[config.mk]
export PLATFORM = asap7
export DESIGN_NAME = tmp75b_temp_monitor_flat
export DESIGN_NICKNAME = d
export VERILOG_FILES = /design/src/rtl/tmp75b_mon_if.sv /design/src/rtl/tmp75b_temp_monitor.sv /design/src/flat_wrapper.sv
export SDC_FILE = /design/constraint.sdc
export NUM_CORES = 1
export LEC_CHECK = 0
export ABC_AREA = 1
export BUFFER_PORTS_ARGS = -buffer_cell BUFx2_ASAP7_75t_R
export CAP_MARGIN = 40
export CORE_ASPECT_RATIO = 0.7
export CORE_MARGIN = 1
export CORE_UTILIZATION = 40
export CORNER = BC
export CTS_CLUSTER_DIAMETER = 8
export DETAILED_ROUTE_END_ITERATION = 10
export MAX_ROUTING_LAYER = M5
export PLACE_DENSITY = 0.75
export RECOVER_POWER = 50
export SLEW_MARGIN = 20
export SYNTH_ARGS = -nofsm -noshare
export SYNTH_HDL_FRONTEND = slang
export SYNTH_SLANG_ARGS = --single-unit
[constraint.sdc]
# times in ps, capacitances in fF
create_clock -name clk -period 210 [get_ports clk]
set_input_delay 21 -clock clk [delete_from_list [all_inputs] [get_ports clk]]
set_output_delay 21 -clock clk [all_outputs]
set_load 10 [all_outputs]
[src/rtl/tmp75b_mon_if.sv]
// Sample/result bundle between the TMP75B read controller, this monitor and
// the status/fan-control consumers.
interface tmp75b_mon_if;
  logic        [15:0] raw_temp;
  logic               raw_valid;
  logic               clr_minmax;
  logic signed [11:0] temp_cur;
  logic signed [11:0] temp_avg;
  logic signed [11:0] temp_min;
  logic signed [11:0] temp_max;
  logic               out_valid;
  logic               alarm;
  logic               stale;

  modport master (
    output raw_temp, raw_valid, clr_minmax,
    input  temp_cur, temp_avg, temp_min, temp_max, out_valid, alarm, stale
  );

  modport slave (
    input  raw_temp, raw_valid, clr_minmax,
    output temp_cur, temp_avg, temp_min, temp_max, out_valid, alarm, stale
  );
endinterface

[src/rtl/tmp75b_temp_monitor.sv]
// TMP75B temperature post-processing: average, min/max, hysteresis alarm and
// stale watchdog. Define TMP75B_MON_AVG_EN to enable the 4-sample moving average.
//
// state | meaning
// EMPTY | no sample since reset, window unloaded
// RUN   | window holds the last 4 samples
module tmp75b_temp_monitor #(
  parameter logic signed [11:0] T_HIGH         = 12'sd1280,
  parameter logic signed [11:0] T_LOW          = 12'sd1200,
  parameter logic        [31:0] TIMEOUT_CYCLES = 32'd100_000_000
) (
  input  logic         clk,
  input  logic         rst,
  tmp75b_mon_if.slave  bus
);

  logic signed [11:0] s;
  logic signed [11:0] avg_next;
  logic               s1_valid;
  logic               s1_init;
  logic               init_pend;
  logic        [31:0] wd_cnt;
  logic               unused_lsbs;

  assign s           = bus.raw_temp[15:4];
  assign unused_lsbs = ^bus.raw_temp[3:0];
  assign bus.stale   = (wd_cnt == TIMEOUT_CYCLES);

`ifdef TMP75B_MON_AVG_EN
  typedef enum logic {EMPTY, RUN} win_state_t;
  win_state_t         state;
  logic signed [11:0] win [4];
  logic signed [13:0] sum;

  // sum[13:2] is sum >>> 2 truncated; the quotient always fits 12 bits.
  assign avg_next = sum[13:2];
`else
  assign avg_next = bus.temp_cur;
`endif

  always_ff @(posedge clk) begin
    if (rst) begin
      bus.temp_cur  <= '0;
      bus.temp_avg  <= '0;
      bus.temp_min  <= '0;
      bus.temp_max  <= '0;
      bus.out_valid <= 1'b0;
      bus.alarm     <= 1'b0;
      s1_valid      <= 1'b0;
      s1_init       <= 1'b0;
      init_pend     <= 1'b1;
      wd_cnt        <= '0;
`ifdef TMP75B_MON_AVG_EN
      state <= EMPTY;
      sum   <= '0;
      for (int i = 0; i < 4; i++) win[i] <= '0;
`endif
    end else begin
      s1_valid      <= bus.raw_valid;
      bus.out_valid <= s1_valid;

      if (bus.raw_valid) begin
        bus.temp_cur <= s;
        s1_init      <= init_pend | bus.clr_minmax;
        init_pend    <= 1'b0;
`ifdef TMP75B_MON_AVG_EN
        case (state)
          EMPTY: begin
            for (int i = 0; i < 4; i++) win[i] <= s;
            sum   <= {s, 2'b00};
            state <= RUN;
          end
          default: begin
            win[0] <= s;
            for (int i = 1; i < 4; i++) win[i] <= win[i-1];
            sum   <= sum + {{2{s[11]}}, s} - {{2{win[3][11]}}, win[3]};
            state <= RUN;
          end
        endcase
`endif
      end else if (bus.clr_minmax) begin
        init_pend <= 1'b1;
      end

      if (s1_valid) begin
        bus.temp_avg <= avg_next;
        if (s1_init) begin
          bus.temp_min <= bus.temp_cur;
          bus.temp_max <= bus.temp_cur;
        end else begin
          if (bus.temp_cur < bus.temp_min) bus.temp_min <= bus.temp_cur;
          if (bus.temp_cur > bus.temp_max) bus.temp_max <= bus.temp_cur;
        end
        if (avg_next >= T_HIGH)     bus.alarm <= 1'b1;
        else if (avg_next <= T_LOW) bus.alarm <= 1'b0;
      end

      if (bus.raw_valid)                wd_cnt <= '0;
      else if (wd_cnt != TIMEOUT_CYCLES) wd_cnt <= wd_cnt + 32'd1;
    end
  end

endmodule
[src/flat_wrapper.sv]
// flat-port wrapper written by rule: the top's interface ports become plain ports
module tmp75b_temp_monitor_flat 
#(
  parameter logic signed [11:0] T_HIGH         = 12'sd1280,
  parameter logic signed [11:0] T_LOW          = 12'sd1200,
  parameter logic        [31:0] TIMEOUT_CYCLES = 32'd100_000_000
)
  (clk, rst, bus_raw_temp, bus_raw_valid, bus_clr_minmax, bus_temp_cur, bus_temp_avg, bus_temp_min, bus_temp_max, bus_out_valid, bus_alarm, bus_stale);
  tmp75b_mon_if bus_i ();
  input  logic clk;
  input  logic rst;
  input wire logic [$bits(bus_i.raw_temp)-1:0] bus_raw_temp;
  input wire logic [$bits(bus_i.raw_valid)-1:0] bus_raw_valid;
  input wire logic [$bits(bus_i.clr_minmax)-1:0] bus_clr_minmax;
  output wire logic [$bits(bus_i.temp_cur)-1:0] bus_temp_cur;
  output wire logic [$bits(bus_i.temp_avg)-1:0] bus_temp_avg;
  output wire logic [$bits(bus_i.temp_min)-1:0] bus_temp_min;
  output wire logic [$bits(bus_i.temp_max)-1:0] bus_temp_max;
  output wire logic [$bits(bus_i.out_valid)-1:0] bus_out_valid;
  output wire logic [$bits(bus_i.alarm)-1:0] bus_alarm;
  output wire logic [$bits(bus_i.stale)-1:0] bus_stale;
  assign bus_i.raw_temp = bus_raw_temp;
  assign bus_i.raw_valid = bus_raw_valid;
  assign bus_i.clr_minmax = bus_clr_minmax;
  assign bus_temp_cur = bus_i.temp_cur;
  assign bus_temp_avg = bus_i.temp_avg;
  assign bus_temp_min = bus_i.temp_min;
  assign bus_temp_max = bus_i.temp_max;
  assign bus_out_valid = bus_i.out_valid;
  assign bus_alarm = bus_i.alarm;
  assign bus_stale = bus_i.stale;
  tmp75b_temp_monitor #(.T_HIGH(T_HIGH), .T_LOW(T_LOW), .TIMEOUT_CYCLES(TIMEOUT_CYCLES)) u_core (.clk(clk), .rst(rst), .bus(bus_i));
endmodule
==> results of run 1 <==
[registers in the layout, indices dropped and copies added, names as in the netlist]
| register | cells |
|---|---|
| u_core.bus.temp_cur | 12 |
| u_core.wd_cnt | 32 |
| u_core.s1_init | 1 |
| u_core.init_pend | 1 |
| u_core.bus.out_valid | 1 |
| u_core.bus.temp_max | 12 |
| u_core.bus.temp_avg | 12 |
| u_core.bus.alarm | 1 |
| u_core.s1_valid | 1 |
| u_core.bus.temp_min | 12 |
[synth_stat cells (2+ instances only)]
cell type / count / area, sq um
AO22x1: 13 / 1.71
NOR3x1: 3 / 0.481
INVx1: 84 / 3.67
NOR2x2: 13 / 1.90
NOR2x1: 51 / 4.46
AOI21x1: 32 / 3.73
OAI21x1: 49 / 5.72
XOR2x2: 11 / 1.76
NAND3x1: 16 / 2.57
NAND2x2: 3 / 0.437
XNOR2x2: 8 / 1.28
DFFHQNx1: 85 / 24.8
INVx2: 22 / 1.28
OA21x2: 32 / 3.27
OR5x1: 3 / 0.350
AO21x1: 6 / 0.525
BUFx6f: 8 / 1.17
XOR2x1: 3 / 0.525
NAND2x1: 45 / 3.94
AND2x4: 3 / 0.437
AND2x2: 20 / 1.75
AND3x1: 19 / 1.66
XNOR2x1: 2 / 0.350
OR4x1: 6 / 0.612
AND4x1: 5 / 0.510
BUFx2: 16 / 1.17
NAND3x2: 2 / 0.583
NOR3x2: 2 / 0.583
AND5x1: 3 / 0.350
BUFx3: 3 / 0.262
[area by class of cell]
class                           instances  area (sq um)
Clock buffer                           15          2.01
Inverter                              107          5.29
Tap cell                               82          2.39
Timing Repair Buffer                  175          14.5
Fill cell                             852          87.2
Multi-Input combinational cell        354          41.9
Clock inverter                          1        0.0729
Sequential cell                        85          24.8
[where the power goes]
group | leakage [nW] | internal, mW | total, mW | switching (mW)
Sequential | 13.9 | 0.640 | 0.662 | 0.0221
Combinational | 45.8 | 0.218 | 0.528 | 0.310
Clock | 1.72 | 0.240 | 0.458 | 0.218
Total | 61.5 | 1.10 | 1.65 | 0.550
[worst max-delay path: cells and delay by family, from the launching register on]
| family | cells | cell delay [ps] |
|---|---|---|
| buffers and inverters | 1 | 18 |
| DFF | 1 | 47 |
| and+or+nand+nor | 5 | 91 |
[through the flow]
step	TNS, ps	utilization (%)
after global placement	-112	46.5
after detailed placement	-178	46.5
after global routing	-424	51.1
final	-220	51.1
after floorplan	-30.7	-
after CTS	-68.0	50.1
[logic make-up after synthesis]
kind of cell    synth area share, %
flops                          34.0
compound gates                 20.9
simple gates                   28.6
buf+inv                        11.0
fa+ha+maj                     0.180
xor+xnor                       5.38
[worst min-delay path by stage]
stage / end / from / depth (start not counted)
global route: u_core.bus.temp_cur[8] / bus_raw_temp[12] / 4
floorplan: u_core.bus.temp_cur[0] / bus_raw_temp[4] / 1
CTS: u_core.bus.temp_cur[7] / bus_raw_temp[11] / 4
detailed placement: u_core.bus.temp_cur[7] / bus_raw_temp[11] / 2
finish: u_core.bus.temp_cur[8] / bus_raw_temp[12] / 4
global placement: u_core.bus.temp_cur[8] / bus_raw_temp[12] / 2
[routing by layer]
metal	vias to the layer above	GRT usage [%]	wire length (um)
M7	-	-	0
M6	0	-	0
M5	0	2.14	52
M4	48	2.71	162
M3	267	15.1	714
M2	2853	19.5	628
M1	2121	-	-
[what timing repair did]
item / 4_1_cts / 5_1_grt
gates resized for setup: 18 / 21
endpoints found under the hold margin: 15 / 0
endpoints found under the setup margin: 24 / 43
setup buffers: 17 / 11
pin swaps: 42 / 31
cloned: 1 / 0
hold buffers: 29 / 0
==> results.ini, run 1 <==
[sta]
rsz0062_at_grt=yes
worst_slack_ps=-17.2
min_period_ps=227
slew_headroom_pct=68.5
setup_violations=29
skew_ps=3.44
hold_violations=0
slew_viol_final=0
tightestPinTransition_ps=101
max_freq_mhz=4400
fin_crit_sh_pct=108
hold_ws_ps=6.39

[layout]
diodes=0
design_area_sq_um=91.0
area_delta_synth_final_pct=24.8
final_cell_mix=BUFx2 (108), DFFHQNx1 (84), INVx1 (73)
final_common_cell=BUFx2
drive_above_1_share_pct=46.0
instances_no_fill=819
final_net_count=752

[global_routing]
grt_usage_pct=10.5
grt_first_pass_wirelength_mm=2.46
grt_max_degree=26
grt_pass1_vias=5056
gr-total-overflow=0

[detailed_routing]
wirelength_mm=1.56
ant_nets=0
vias_per_cell=6.46
dr.first_iter.drc_count=98
dr.pass1.iters=4
routedWlPerCell_um=1.90
dr_total_vias=5289
drc=0

[critical_path]
r2r_slack_ps=-11
max_stage_delay_ps=47
crit_slowest_cell=DFFHQNx1
reg2reg_to=u_core.bus.temp_min[5]
reg2reg_from=u_core.bus.temp_cur[9]
path_class=reg -> out
crit_path_max_fanout=2
crit_path_end=bus_stale
setup.worst_path.start=u_core.wd_cnt[1]
endpoint_kind=output port
critPathLaunchType=flop
worstPathCellList=AND2x2, AND3x1, NAND2x1, OR5x1, NOR2x1, BUFx6f
worstPathArrival_ps=206
ff2ff_path_depth=13
critPathRequiredTime_ps=189

[clock_tree]
clkTransAtPathRegs_ps=21
h-tree-depth=3
clk_latency_ps=49
tritoncts=built
cts_sinks=85
clockBufferDepth=2
cts_root_buf=BUFx4
cts_inserted_buffers=9

[place]
place_hpwl_mm=1.19
io_buffers=66
place_ws_ps=-11.0
dp_cells=746
place.gp.congestion=0.607
post_dp_cell_area_sq_um=82.8

[floorplan]
die_h_um=13.3
core_sq_um=178
chipWidth_um=18.1
row_count=41
initial_utilization_pct=40.9
dieArea_sq_um=241
boundaryPins=71

[logic_synthesis]
yosysUniqueCellTypes=37
yosys_most_used_dff=DFFHQNx1
mappedNetlistArea_sq_um=72.9
ys_seq_area_share_pct=34.0
synth_nets=595
ys_ff_latch=85
synthCells=575
async_flop_share_pct=0
syn_avg_cell_area_sq_um=0.127
yosys_warnings=1

[power_and_ir_drop]
report.power.total_mw=1.65
powerDensity_nw_per_um2=18100
irDropWorstVdd_uv=7750
p_leak_nw=61.5

[hold_path]
holdCritPathClass=in -> reg

[job]
cap_violations=0

[run_status]
outcome=complete, but fails checks
violations=setup timing

No activity file was read; power rests on OpenSTA's default activity.
==> inputs of run 2 (changes only) <==
GPL_TIMING_DRIVEN = 0   (was not set)
==> run 2 against run 1 <==
The flow still finishes with violations (setup timing). Utilization shrank 0.33 points. Maximum frequency shrank 0.99%. Combinational power grew 3%. Non-clock buffer count grew 1. Largest cell class unchanged.
==> results.ini, run 2 (synthesis gave the netlist of run 1 again) <==
[detailed_routing]
drc=0
m3_wirelength_um=711
dr.first_iter.drc_count=67
wl_m2_um=643
wl_m4_um=174
dr.pass1.iters=4
wirelength_mm=1.58
dr_total_vias=5398
vias_per_cell=6.58
routedWlPerCell_um=1.92
ant_nets=0

[place]
post_dp_cell_area_sq_um=80.6
place_hpwl_mm=1.17
place.gp.congestion=0.604
place_ws_ps=-17.0
dp_cells=722
io_buffers=65

[power_and_ir_drop]
clkPwrFrac_pct=23.2
powerDensity_nw_per_um2=17400
report.power.total_mw=1.57
pwr-share-seq_pct=42.2
pwr-share-comb_pct=34.6
p_sw_mw=0.554
irDropWorstVdd_uv=5210
p_leak_nw=60.9
p_int_mw=1.01
switching_share_pct=35.3

[sta]
max_freq_mhz=4360
slew_headroom_pct=67.9
setup_violations=33
slew_viol_final=0
rsz0062_at_grt=yes
min_period_ps=229
fin_crit_sh_pct=109
skew_ps=4.27
tightestPinTransition_ps=103
hold_violations=0
worst_slack_ps=-19.4

[floorplan]
initial_utilization_pct=40.9
row_count=41
chipWidth_um=18.1
die_h_um=13.3
core_sq_um=178
dieArea_sq_um=241
boundaryPins=71

[clock_tree]
cts_inserted_buffers=9
h-tree-depth=3
cts_sinks=85
tritoncts=built
cts_root_buf=BUFx4
clkTransAtPathRegs_ps=21
clockBufferDepth=2
clk_latency_ps=50

[layout]
instances_no_fill=820
drive_above_1_share_pct=45.3
design_area_sq_um=90.4
postLayoutCoreUtil_pct=50.7
regMostFlops=u_core.wd_cnt
area_delta_synth_final_pct=24.0
final_common_cell=BUFx2
diodes=0
final_net_count=753
final_cell_mix=BUFx2 (113), DFFHQNx1 (82), INVx1 (77)
largest_register_ffs=32

[global_routing]
grt_max_degree=15
gr-total-overflow=0
grt_pass1_vias=5082
grt_first_pass_wirelength_mm=2.50
grt_usage_pct=10.6

[run_status]
outcome=complete, but fails checks
violations=setup timing

[critical_path]
critPathLaunchType=flop
worstPathArrival_ps=208
r2r_slack_ps=-19
critPathRequiredTime_ps=189
crit_path_max_fanout=3
path_class=reg -> out
endpoint_kind=output port

[hold_path]
holdCritPathClass=in -> reg

[job]
cap_violations=0

-- run 2: cell count changes in the layout (fill, tap and decap cells not counted), moves of 2 or more --
cell and delta:
DFFHQNx1 -2, BUFx3 -4, INVx1 +4, BUFx2 +5, INVx2 -4, DFFHQNx2 +2
-- run 2: final timing paths --
kind,endpoint,cells past startpoint,start
min,u_core.bus.temp_cur[7],4,bus_raw_temp[11]
max reg2reg,u_core.bus.temp_max[8],11,u_core.bus.temp_cur[0]
max,bus_stale,6,u_core.wd_cnt[23]
min reg2reg,u_core.wd_cnt[29],1,u_core.wd_cnt[29]
-- run 2: power groups by stage --
stage | registers (mW) | clock network (mW) | logic [mW]
after global placement | 0.686 | 0 | 0.467
after global routing | 0.662 | 0.384 | 0.561
final | 0.661 | 0.364 | 0.544
after floorplan | 0.684 | 0 | 0.409
after detailed placement | 0.687 | 0 | 0.471
after CTS | 0.663 | 0.366 | 0.537
-- run 2: per-stage QoR --
step / TNS (ps) / hold WS (ps)
after global routing: -643 / 1.98
after CTS: -125 / 3.70
after floorplan: -30.7 / 23.6
after detailed placement: -287 / 35.3
final: -409 / 4.56
after global placement: -195 / 35.3
-- run 2: critical path: stages (launching register included) --
cell	delay, ps
DFFHQNx1	43
INVx2	12
AND4x2	32
NAND2x1	7
OR5x1	33
NOR2x1	12
BUFx6f	17
-- run 2: layer usage --
metal	part of all wire, %	GRT usage [%]
M2	41	19.6
M3	45	14.6
M4	11	3.48
M5	3.1	2.31
M6	0	-
M7	0	-
-- run 2: final cells by class --
| type | instances | area (sq um) |
|---|---|---|
| clock inverter | 3 | 0.248 |
| timing repair buffer | 147 | 11.7 |
| fill | 839 | 87.8 |
| tap | 82 | 2.39 |
| multi-input combinational | 354 | 41.7 |
| clock buffer | 13 | 1.30 |
| buffer | 29 | 2.97 |
| inverter | 107 | 5.23 |
| sequential | 85 | 24.8 |
-- run 2: repair_timing --
item	4_1_cts	5_1_grt
hold endpoints to repair	17	0
setup buffers	37	15
resized for setup	32	6
hold buffers	29	0
pin swaps	24	30
setup endpoints to repair	31	41
gates cloned	3	0
==> inputs of run 3 (changes only) <==
BUFFER_PORTS_ARGS = not set   (was -buffer_cell BUFx2_ASAP7_75t_R)
DONT_BUFFER_PORTS = 1   (was not set)
PLACE_DENSITY = 0.71   (was 0.75)
==> run 3 against run 2 <==
The run still ends with setup timing unresolved. Cell count fell by 6.8%. Final area fell by 3.5%. Clock-buffer cell count rose by 1.
==> results.ini, run 3 (synthesis gave the netlist of run 1 again) <==
[sta]
rsz0062_at_grt=yes
hold_ws_ps=1.34
min_period_ps=225
fin_setup_tns_ps=-220
tightestPinTransition_ps=114
setup_violations=28
worst_slack_ps=-15.4
slew_viol_final=0
max_freq_mhz=4440
skew_ps=3.75
hold_violations=0
fin_crit_sh_pct=107
slew_headroom_pct=64.3

[hold_path]
hold-path-cell-count=3
hold_start=bus_raw_valid
holdCritPathClass=in -> reg
min_to=u_core.wd_cnt[23]

[global_routing]
grt_util_m2_pct=19.0
grt_pass1_vias=4933
grt_usage_pct=10.8
m4_usage_pct=4.38
busiest_layer=M2
grt_util_m3_pct=15.4
grt_first_pass_wirelength_mm=2.52
grt_max_degree=15
gr-total-overflow=0

[floorplan]
row_count=41
die_h_um=13.3
dieArea_sq_um=241
core_sq_um=178
chipWidth_um=18.1
initial_utilization_pct=40.9
boundaryPins=71

[critical_path]
endpoint_kind=output port
critPathLaunchType=flop
worstPathArrival_ps=204
ff2ff_path_depth=11
reg2reg_to=u_core.bus.temp_min[8]
crit_path_max_fanout=3
reg2reg_from=u_core.bus.temp_cur[1]
path_class=reg -> out
critPathRequiredTime_ps=189
r2r_slack_ps=-12

[detailed_routing]
wl_m4_um=211
dr_total_vias=5215
m3_wirelength_um=718
dr.pass1.iters=4
vias_per_cell=6.83
ant_nets=0
routedWlPerCell_um=2.10
dr.first_iter.drc_count=89
wl_m2_um=624
wirelength_mm=1.61
drc=0

[clock_tree]
h-tree-depth=3
clk_latency_ps=50
clkTransAtPathRegs_ps=20
cts_root_buf=BUFx4
clockBufferDepth=2
cts_sinks=85
cts_inserted_buffers=9
tritoncts=built

[place]
place_ws_ps=-18.7
place_hpwl_mm=1.17
place.gp.congestion=0.604
dp_cells=657
io_buffers=0

[power_and_ir_drop]
irDropWorstVdd_uv=7140
p_leak_nw=58.7
powerDensity_nw_per_um2=18400
report.power.total_mw=1.61

[run_status]
violations=setup timing
outcome=complete, but fails checks

[layout]
largest_register_ffs=32
regMostFlops=u_core.wd_cnt
final_common_cell=DFFHQNx1
final_cell_mix=DFFHQNx1 (80), INVx1 (74), BUFx2 (62)
drive_above_1_share_pct=41.8
diodes=0
instances_no_fill=764
fillerInstances=832
final_net_count=697
area_delta_synth_final_pct=19.7

[job]
cap_violations=0

==> run 3: changes by cell type in the layout (fill, tap and decap cells not counted), sizes merged <==
cell,before,now
INV,110,109
BUF,189,134
==> run 3: report_power, final <==
group / total (mW) / internal (mW) / leakage, nW / switching, mW
Clock: 0.420 / 0.201 / 1.49 / 0.219
Combinational: 0.522 / 0.210 / 43.1 / 0.312
Sequential: 0.665 / 0.640 / 14.1 / 0.0243
Total: 1.61 / 1.05 / 58.7 / 0.555
==> run 3: worst max-delay path, cell delays in order, from the launching register on <==
cell,delay [ps]
DFFHQNx1,43
INVx2,12
AND4x2,32
NAND2x1,7
OR5x1,36
NOR2x2,22
==> run 3: per-stage QoR <==
stage | util, % | instance area, sq um
after floorplan | - | 73.4
after global placement | 42.6 | 75.8
after detailed placement | 42.6 | 75.8
after CTS | 48.0 | 85.6
after global routing | 49.0 | 87.2
final | 49.0 | 87.2
==> run 3: repair_timing <==
item	CTS	global route
pin swaps	38	13
cloned	4	0
setup buffers	36	8
hold endpoints to repair	18	0
gates resized for setup	42	16
hold buffers	43	0
endpoints found under the setup margin	34	40
==> run 3: cell type report <==
type | instances | area [sq um] | share of cell area [%]
buffer | 29 | 3.05 | 3.49
clock buffer | 14 | 1.69 | 1.94
clock inverter | 2 | 0.175 | 0.201
inverter | 107 | 5.57 | 6.39
multi-input combinational | 354 | 41.6 | 47.7
sequential | 85 | 24.9 | 28.5
tap | 82 | 2.39 | 2.74
timing repair buffer | 91 | 7.84 | 9.00
==> run 3: worst max-delay path by stage <==
| stage | cells past startpoint | slack, ps | to | startpoint |
|---|---|---|---|---|
| after global placement | 11 | -16 | u_core.bus.temp_min[5] | u_core.bus.temp_cur[1] |
| after detailed placement | 11 | -19 | u_core.bus.temp_min[5] | u_core.bus.temp_cur[1] |
| after CTS | 5 | -15 | bus_stale | u_core.wd_cnt[23] |
| final | 5 | -15 | bus_stale | u_core.wd_cnt[23] |
| after floorplan | 13 | -3 | u_core.bus.temp_max[10] | u_core.bus.temp_cur[2] |
| after global routing | 5 | -23 | bus_stale | u_core.wd_cnt[23] |
==> run 3: layer usage <==
layer / part of all wire, % / up-vias
M7: 0 / -
M6: 0 / 0
M5: 3.2 / 0
M4: 13 / 58
M3: 45 / 285
M2: 39 / 2855
M1: - / 2017
